## config.mk

```make
export PLATFORM = asap7
export DESIGN_NAME = freq_div_param
export DESIGN_NICKNAME = d
export VERILOG_FILES = /design/src/rtl/freq_div_pkg.sv /design/src/rtl/freq_div_core.sv /design/src/rtl/freq_div_param.sv
export SDC_FILE = /design/constraint.sdc
export NUM_CORES = 1
export LEC_CHECK = 0
export ABC_AREA = 1
export BUFFER_PORTS_ARGS = -buffer_cell BUFx4_ASAP7_75t_R
export CORE_MARGIN = 2.5
export CORE_UTILIZATION = 40
export CORNER = BC
export CTS_BUF_LIST = BUFx8_ASAP7_75t_R
export DETAILED_ROUTE_END_ITERATION = 10
export GPL_TIMING_DRIVEN = 0
export SLEW_MARGIN = 5
export SYNTH_ARGS = -nofsm -noshare
export SYNTH_HDL_FRONTEND = slang
export SYNTH_SLANG_ARGS = --single-unit
```

## constraint.sdc

```tcl
# times in ps, capacitances in fF
create_clock -name clk -period 248 [get_ports clk]
set_input_delay 49.6 -clock clk [delete_from_list [all_inputs] [get_ports clk]]
set_output_delay 49.6 -clock clk [all_outputs]
set_load 1 [all_outputs]
```

## src/rtl/freq_div_pkg.sv

```systemverilog
// Shared constants and the divisor clamp rule for the freq_div family.
package freq_div_pkg;

  // Smallest divisor that still produces a distinct tick and square wave.
  localparam int DIV_MIN = 2;

  // Default widths and divisors used by the BCD and 1-second time-base tops.
  localparam int BCD_CNT_WIDTH = 4;
  localparam int BCD_DIV       = 10;
  localparam int SEC_CNT_WIDTH = 27;
  localparam int SEC_DIV       = 100_000_000;

  // Divisors 0 and 1 are promoted to DIV_MIN; everything else passes through.
  function automatic logic [31:0] clamp_div(input logic [31:0] x);
    return (x < 32'(DIV_MIN)) ? 32'(DIV_MIN) : x;
  endfunction

endpackage

```

## src/rtl/freq_div_core.sv

```systemverilog
// Modulo-N counter with terminal-count detect and a registered tick.
module freq_div_core
  import freq_div_pkg::*;
#(
  parameter int CNT_WIDTH = 3
) (
  input  logic                 clk,
  input  logic                 rst_n,
  input  logic                 en,
  input  logic                 clr,
  input  logic [CNT_WIDTH-1:0] divisor,
  output logic [CNT_WIDTH-1:0] count,
  output logic                 wrap,
  output logic                 tick
);

  // A wrap edge is an enabled, uncleared edge taken from the terminal count.
  assign wrap = en && !clr && (count == divisor - CNT_WIDTH'(1));

  // Counter advances on enable, returns to 0 after divisor-1; tick marks the wrap.
  always_ff @(posedge clk or negedge rst_n) begin
    if (!rst_n) begin
      count <= '0;
      tick  <= 1'b0;
    end else if (clr) begin
      count <= '0;
      tick  <= 1'b0;
    end else if (en) begin
      count <= wrap ? '0 : count + CNT_WIDTH'(1);
      tick  <= wrap;
    end else begin
      tick  <= 1'b0;
    end
  end

endmodule

```

## src/rtl/freq_div_param.sv

```systemverilog
// Run-time programmable clock-enable divider: count, tick and square wave,
// with a divisor that is reloaded only at period boundaries.
module freq_div_param
  import freq_div_pkg::*;
#(
  parameter int CNT_WIDTH   = 3,
  parameter int DIV_DEFAULT = 5
) (
  input  logic                 clk,
  input  logic                 rst_n,
  input  logic                 en,
  input  logic                 clr,
  input  logic                 div_load,
  input  logic [CNT_WIDTH-1:0] div_val,
  output logic [CNT_WIDTH-1:0] out,
  output logic                 tick,
  output logic                 sq_out,
  output logic [CNT_WIDTH-1:0] div_active
);

  if (CNT_WIDTH < 2 || CNT_WIDTH > 32) begin : g_bad_width
    $error("freq_div_param: CNT_WIDTH must be in 2..32");
  end
  if (DIV_DEFAULT < DIV_MIN ||
      longint'(DIV_DEFAULT) > ((longint'(1) << CNT_WIDTH) - 1)) begin : g_bad_default
    $error("freq_div_param: DIV_DEFAULT out of range for CNT_WIDTH");
  end

  localparam logic [CNT_WIDTH-1:0] DIV_RST = CNT_WIDTH'(clamp_div(32'(DIV_DEFAULT)));

  function automatic logic [CNT_WIDTH-1:0] sat_div(input logic [CNT_WIDTH-1:0] x);
    return CNT_WIDTH'(clamp_div(32'(x)));
  endfunction

  logic [CNT_WIDTH-1:0] pending;
  logic [CNT_WIDTH-1:0] load_val;
  logic [CNT_WIDTH-1:0] next_div;
  logic [CNT_WIDTH-1:0] half_m1;
  logic                 wrap;

  // A load coinciding with a wrap or clear bypasses pending and takes effect at once.
  assign load_val = sat_div(div_val);
  assign next_div = div_load ? load_val : pending;
  assign half_m1  = (div_active >> 1) - CNT_WIDTH'(1);

  freq_div_core #(
    .CNT_WIDTH (CNT_WIDTH)
  ) u_core (
    .clk     (clk),
    .rst_n   (rst_n),
    .en      (en),
    .clr     (clr),
    .divisor (div_active),
    .count   (out),
    .wrap    (wrap),
    .tick    (tick)
  );

  // Pending/active divisor registers; active only changes at a wrap or clear.
  always_ff @(posedge clk or negedge rst_n) begin
    if (!rst_n) begin
      pending    <= DIV_RST;
      div_active <= DIV_RST;
    end else begin
      if (div_load) pending <= load_val;
      if (clr || wrap) div_active <= next_div;
    end
  end

  // Square wave: set on wrap, cleared after floor(N/2) enabled counts.
  always_ff @(posedge clk or negedge rst_n) begin
    if (!rst_n) begin
      sq_out <= 1'b0;
    end else if (clr) begin
      sq_out <= 1'b0;
    end else if (wrap) begin
      sq_out <= 1'b1;
    end else if (en && (out == half_m1)) begin
      sq_out <= 1'b0;
    end
  end

endmodule

```

Word-level counts from Yosys, hierarchy flattened. Cells that the tools add are included.

Bits in registers: 11. Bits in latches: 0. Memory bits (writable): 0. ROM bits: 0. Input bits: 8. Word-level logic and storage cells: 28. Memories: 0.

$add $sub $neg: 3. Multiply operators: 0. Divide/modulo/power cells: 0. Order comparisons: 1. Equality and inequality tests: 2. Shifts and indexed selects: 0. Multiplexer cells: 10. Bitwise gates (word level): 0. Reduce and logical (&&, ||, !) cells: 7.

Operators with widths (number): 3-bit two-way mux (5); 3-bit equality test (2); 1-bit two-way mux (5); 3-bit by 1-bit adder with 3-bit output (second input constant) (1); 1-bit logical AND (3); 3-bit by 2-bit less-than comparator with 1-bit output (second input constant) (1); 3-bit nonzero test (1); 2-bit by 1-bit subtractor with 3-bit output (second input constant) (1); 3-bit by 1-bit subtractor with 3-bit output (second input constant) (1); 2-bit nonzero test (1); 1-bit logical NOT (1); 1-bit logical OR (1).

Longest topological paths before layout. Gate-level depths: netlist of the first run.

Depth after elaboration: 6. Gate-level depth with buffers: 8. Gate-level depth less buffers: 8.

Hierarchy. From an unflattened synthesis of the first run, not the netlist that was laid out.

Cell total of the unflattened synthesis: 88. Area, all modules: 11.314 sq um.

By module, submodules not included: freq_div_param (times used 1, cells an instance 47, area an instance 6.051 sq um, seq. area each 2.654 sq um); freq_div_core (times used 1, cells an instance 41, area an instance 5.263 sq um, seq. area each 1.516 sq um).

Least setup slack after synthesis of the first run. No wires, ideal clock.

Path kind: register to register. Start point: reg u_core.count[2]. End point: reg div_active[0]. Arrival time: 144.2 ps. Required time: 233.0 ps. Path slack: 88.8 ps. Stages on the path, launching flop included: 7. Path buffers: 0. Clock period less this slack: 159.2 ps. Path through: DFFASRHQNx1 -> XOR2x1 -> XOR2x1 -> INVx2 -> OAI21x1 -> NAND2x1 -> NAND2x1.

Word-level cells in the longest chain between the ends: 3.

Ends and longest elaborated chain: from (decl) (line freq_div_core.sv:12) `output logic [CNT_WIDTH-1:0] count,`; from (signal assigned) (line freq_div_core.sv:29) `count <= wrap ? '0 : count + CNT_WIDTH'(1);`; 3-bit equality test (line freq_div_core.sv:18) `assign wrap = en && !clr && (count == divisor - CNT_WIDTH'(1));`; 1-bit logical AND (line freq_div_core.sv:18); 1-bit logical OR (line freq_div_param.sv:66) `if (clr || wrap) div_active <= next_div;`; to (signal assigned) (line freq_div_param.sv:66); to (decl) (line freq_div_param.sv:18) `output logic [CNT_WIDTH-1:0] div_active`.

No other way between the ends. A chain may end at the register's enable or synchronous reset.

Final worst setup path of the first run.
Start point: reg div_active[2]. End point: out div_active[2].

No word-level cell between the ends.

==> flow_summary.toml, run 1 <==
[power_and_ir_drop]
power.switching_w = 0.0001219
internal_power_w = 0.0002213
irDropWorstVdd_mv = 9.173
leakage_nw = 7.748
pwr-share-comb = 0.507
pwr-share-clk = 0.239
powerDensity_nw_per_um2 = 23660
swShare = 0.3552
power_frac_seq = 0.254

[synthesis]
synth_cell_types = 21
synthXorXnorAreaFrac = 0.1364
synth_common_cells = "NAND2x1, INVx1, DFFASRHQNx1, NOR2x1, XOR2x2"
yosysMostFrequentCell = "NAND2x1"
synthAdderAreaFrac = 0
synth_simple_gate_area_frac = 0.2527
avgSynthCellArea_um2 = 0.1314
synth_compound_area_frac = 0.1123
yosys_warnings = 1
synth_area_um2 = 10.91
ys.flop_type = "DFFASRHQNx1"
ys_async_sr_fraction = 1.000
yosys.area.top_type_share = 0.3824
synth_area_leaders = "DFFASRHQNx1, NAND2x1, INVx1"
synth_top_area_cell = "DFFASRHQNx1"
ys_seq_area_frac = 0.3824
syn-instance-count = 83
synth-seq-cells = 11
synth_comb_area_leader = "simple AND/OR/NAND/NOR gates"

[place]
place.gp.congestion = 0.4755
portBuffers = 15
place_ws_ps = 70.93
dp_hpwl_um = 165.4
placed_cells = 144

[min_path]
hold_path_class = "in -> async"

[timing]
timing.fmax_mhz = 5674
setup_ws_ps = 71.76
whs_ps = 18.58
max_slew.worst_pin.slew_ps = 47.74
fin_skew_ps = 0.8618
finalSetupViolCount = 0
slew-limit-headroom = 0.8508
min_period_ps = 176.2
slew_violations = 0
rsz0062_at_grt = "false"
fin_tns_setup_ps = 0
fin_crit_sh = 0.7106
hold_violations = 0

[floorplan]
io_pins = 16
fp.dieW_um = 10.22
core_um2 = 24.93
dieHeight_um = 10.22
dieArea_um2 = 104.5
start_util = 0.4374
rows = 18

[global_route]
first_global_vias = 689
grt_use_total = 0.02459
grt_max_degree = 12
grt_pass1_wl_um = 315
gr-total-overflow = 0

[route]
via_per_inst = 4.568
wirelength_um = 192
drc = 0
drt_iter0_markers = 5
via_count = 676
avgRoutedWirePerCell_um = 1.297
ant_nets = 0
dr.pass1.iters = 2

[clocking]
cts_sinks = 11
postCtsHoldBufs = 0
post_cts_resized = 0
insertion_delay_ps = 32
postCtsSetupBuffers = 0
path_clk_slew_ps = 9
cts_tree = "built"
htree_levels = 1
cts_root_buf = "BUFx8"
numCtsBuffers = 3
cts_max_path_buffers = 2

[setup_path]
slowest_delay_ps = 51
crit_family = "flip-flops"
critPathArrivalTime_ps = 127
worstSetupPathType = "reg -> out"
critPathMaxFanout = 3
crit_required_ps = 198
crit_path_cell_trace = "INVx1, BUFx4"
crit_buf_inv = 2
end_kind = "primary output"
cp-start-kind = "flip-flop"
slowest_stage = "DFFASRHQNx1"

[final_layout]
diodes = 0
multi_input_area_um2 = 5.468
drive_gt1_frac = 0.3214
finalNetCount = 121
stdcell_count = 148
fillers = 148
seqCellArea_um2 = 4.170
area_growth_pct = 33.02

[run_status]
status = "completed"

[flow_run]
cap_violations = 0
[sequential cells by signal, indices dropped and copies added (netlist names)]
signal and count:
div_active 3, u_core.count 3, u_core.tick 1, pending 3, sq_out 1
[layout by cell type, fill, tap and decap left out]
cell type | netlist | final
AOI22x1 | 1 | 1
DFFASRHQNx1 | 11 | 11
OAI21x1 | 3 | 3
XOR2x2 | 4 | 4
AND3x1 | 1 | 1
AOI21x1 | 3 | 3
AND2x2 | 3 | 3
NOR3x1 | 1 | 1
INVx1 | 15 | 15
AO21x1 | 3 | 3
INVx3 | 1 | 1
BUFx8 | 0 | 3
XOR2x1 | 3 | 3
BUFx6f | 2 | 2
XNOR2x2 | 2 | 2
INVx2 | 2 | 3
INVx4 | 1 | 1
TIEHIx1 | 1 | 11
BUFx4 | 0 | 15
NAND2x2 | 1 | 1
NAND2x1 | 17 | 17
NOR2x1 | 7 | 7
OA211x2 | 1 | 1
[cells by family (layout without fill, tap and decap cells)]
group | Yosys count | after routing
and+or+nand+nor | 30 | 30
other | 1 | 11
AOI/OAI and AO/OA | 11 | 11
buffers and inverters | 21 | 40
DFF | 11 | 11
xor gates and xnor gates | 9 | 9
[path summary, 6_finish.rpt]
check	slack, ps	endpoint	cells past startpoint	start
min	19	u_core.count[2]$_DFFE_PN0P_	1	rst_n
max reg2reg	79	div_active[0]$_DFFE_PN1P_	6	u_core.count[2]$_DFFE_PN0P_
min reg2reg	39	pending[1]$_DFF_PN0_	1	pending[1]$_DFF_PN0_
max in group asynchronous	210	div_active[0]$_DFFE_PN1P_	1	rst_n
min in group clk	37	pending[1]$_DFF_PN0_	3	div_val[1]
max	72	div_active[2]	2	div_active[2]$_DFFE_PN1P_
[power groups by stage]
stage	Combinational (W)	Sequential [W]	Clock, W
floorplan	0.000140	0.0000872	0
global placement	0.000176	0.0000881	0
detailed placement	0.000176	0.0000883	0
CTS	0.000177	0.0000874	0.0000830
global route	0.000183	0.0000883	0.0000852
finish	0.000174	0.0000872	0.0000819
[routing by layer]
layer | vias up | routed length [um] | track usage
M6 | 0 | 0 | 0
M7 | - | 0 | 0
M2 | 355 | 78 | 0.05086
M3 | 27 | 80 | 0.04154
M1 | 282 | - | -
M4 | 12 | 17 | 0.01584
M5 | 0 | 15 | 0.01361
[through the flow]
step                      instance area, um2  utilization  total power, W
after global placement                 13.92       0.5585       0.0002636
after global routing                   14.51       0.5819       0.0003564
after detailed placement               13.92       0.5585       0.0002641
final                                  14.51       0.5819       0.0003433
after floorplan                        11.34            -       0.0002275
after CTS                              14.51       0.5819       0.0003470
[area by class of cell]
| class | instances | area share |
|---|---|---|
| repair buffers | 15 | 0.1055 |
| plain buffers | 2 | 0.02010 |
| flip-flops and latches | 11 | 0.2874 |
| clock inverters | 1 | 0.004020 |
| tie cells | 11 | 0.03317 |
| multi-input cells | 50 | 0.3769 |
| clock buffers | 3 | 0.03618 |
| inverters | 19 | 0.06432 |
| well taps | 36 | 0.07236 |
[worst reg2reg max path, stage delays in order, from the launching register on]
cell and delay (ps):
DFFASRHQNx1 54, XOR2x1 24, XOR2x1 25, INVx2 8, OAI21x1 24, NAND2x1 13, NAND2x1 9
(Power assumes the default switching activity.)
==> inputs of run 2 (changes only) <==
Clock period 248 ps to 160 ps, I/O delays scaled along.
==> flow_summary.toml, run 2 (same netlist as run 1, synthesis figures left out) <==
[timing]
setup_ws_ps = -3.215
hold_violations = 0
max_slew.worst_pin.slew_ps = 47.57
finalSetupViolCount = 4
whs_ps = 0.6453
slew_violations = 0
fin_skew_ps = 0.9070
rsz0062_at_grt = "true"
slew-limit-headroom = 0.8513
fin_crit_sh = 1.020
min_period_ps = 163.2
timing.fmax_mhz = 6127

[power_and_ir_drop]
powerDensity_nw_per_um2 = 37640
power.switching_w = 0.0002045
power_frac_seq = 0.220
swShare = 0.3515
pwr-share-clk = 0.221
irDropWorstVdd_mv = 15.69
leakage_nw = 8.597
pwr-share-comb = 0.559
internal_power_w = 0.0003773

[route]
wirelength_um = 210
dr_wl_m4_um = 19
ant_nets = 0
avgRoutedWirePerCell_um = 1.329
m2_length_um = 85
via_per_inst = 4.589
dr.pass1.iters = 2
drt_iter0_markers = 12
wl_m3_um = 90
via_count = 725
drc = 0

[final_layout]
layout_commonest_cell = "NAND2x1"
diodes = 0
postLayoutCellArea_um2 = 15.45
area_growth_pct = 41.71
final_cell_mix = "NAND2x1, BUFx4, INVx1"
drive_gt1_frac = 0.3934
finalNetCount = 131
fillers = 148
reg.largest.list = "div_active x3, pending x3, u_core.count x3"

[setup_path]
critPathArrivalTime_ps = 182
worstSetupPathType = "reg -> reg"
slowest_delay_ps = 50
critPathMaxFanout = 5
slowest_stage = "DFFASRHQNx1"
rrSetupSlack_ps = -3
crit_required_ps = 179
crit_path_cell_trace = "BUFx3, NOR2x2, INVx2, NOR2x1, OAI21x1, OAI21x1, NAND2x1, NAND2x1"
end_kind = "flip-flop"
cp-start-kind = "flip-flop"

[global_route]
grt_use_total = 0.02575
busiest_layer = "M2"
first_global_vias = 727
grt_util_m4 = 0.01663
grt.m3_usage = 0.04573
grt_max_degree = 12
grt.m2_usage = 0.05120
grt_pass1_wl_um = 331
gr-total-overflow = 0

[floorplan]
fp.dieW_um = 10.22
core_um2 = 24.93
rows = 18
dieArea_um2 = 104.5
dieHeight_um = 10.22
start_util = 0.4374
io_pins = 16

[flow_run]
cap_violations = 0

[clocking]
insertion_delay_ps = 32
cts_root_buf = "BUFx8"
cts_tree = "built"
cts_max_path_buffers = 2
cts_sinks = 11
path_clk_slew_ps = 9
htree_levels = 1
numCtsBuffers = 3

[run_status]
violations = "setup timing"
status = "finished, violations left"

[place]
dp_hpwl_um = 165.4
place.gp.congestion = 0.4755
place_ws_ps = -10.43
portBuffers = 15
placed_cell_area_um2 = 13.92

[min_path]
hold_path_class = "in -> async"
==> run 2: cell count changes in the layout (fill, tap and decap cells not counted), sizes merged <==
cell and delta:
BUF +10
==> run 2: area by class of cell <==
type | instances | area, um2 | share of cell area
multi-input combinational | 50 | 5.526 | 0.3575
sequential | 11 | 4.170 | 0.2698
timing repair buffer | 25 | 2.406 | 0.1557
tap | 36 | 1.050 | 0.06792
inverter | 19 | 0.9477 | 0.06132
clock buffer | 3 | 0.5249 | 0.03396
tie | 11 | 0.4811 | 0.03113
buffer | 2 | 0.2916 | 0.01887
clock inverter | 1 | 0.05832 | 0.003774
==> run 2: timing repair <==
| item | in CTS | in global routing |
|---|---|---|
| gates resized for setup | 2 | 0 |
| setup buffers | 7 | 3 |
| cloned | 0 | 0 |
| pin swaps | 6 | 3 |
| hold endpoints to repair | 0 | 0 |
| hold buffers | 0 | 0 |
| setup endpoints to repair | 6 | 8 |
==> run 2: metal layers <==
| metal | vias up | part of all wire |
|---|---|---|
| M7 | - | 0 |
| M6 | 0 | 0 |
| M5 | 0 | 0.071 |
| M4 | 12 | 0.090 |
| M3 | 25 | 0.43 |
| M2 | 385 | 0.40 |
| M1 | 303 | - |
==> run 2: power by group through the flow <==
stage	clock [W]	combinational, W	sequential, W
after floorplan	0	0.000217	0.000135
after global placement	0	0.000272	0.000137
after detailed placement	0	0.000272	0.000137
after CTS	0.000129	0.000319	0.000128
after global routing	0.000133	0.000341	0.000129
final	0.000128	0.000325	0.000128
==> run 2: final timing paths <==
path                                             start                           to  cells past startpoint
max in group asynchronous                        rst_n    div_active[0]$_DFFE_PN1P_                      1
setup / recovery           u_core.count[0]$_DFFE_PN0P_    div_active[0]$_DFFE_PN1P_                      8
hold / removal                                   rst_n  u_core.count[2]$_DFFE_PN0P_                      1
setup reg to reg           u_core.count[0]$_DFFE_PN0P_    div_active[0]$_DFFE_PN1P_                      8
hold reg to reg                   pending[1]$_DFF_PN0_         pending[1]$_DFF_PN0_                      1
min in group clk                            div_val[1]         pending[1]$_DFF_PN0_                      3
==> run 2: critical path: cells and delay by family (launching register included) <==
family                 cells  cell delay [ps]
flip-flops                 1               50
AO/OA/AOI/OAI              2               33
buffers and inverters      2               26
AND/OR/NAND/NOR            4               38
==> run 2: through the flow <==
stage | util | total power (W) | std cells | setup TNS (ps)
final | 0.6199 | 0.0005817 | 158 | -8.951
after global routing | 0.6199 | 0.0006032 | 158 | -33.88
after CTS | 0.6094 | 0.0005757 | 155 | -8.211
after detailed placement | 0.5585 | 0.0004093 | 144 | -29.62
after global placement | 0.5585 | 0.0004087 | 144 | -26.63
after floorplan | - | 0.0003526 | 93 | 0
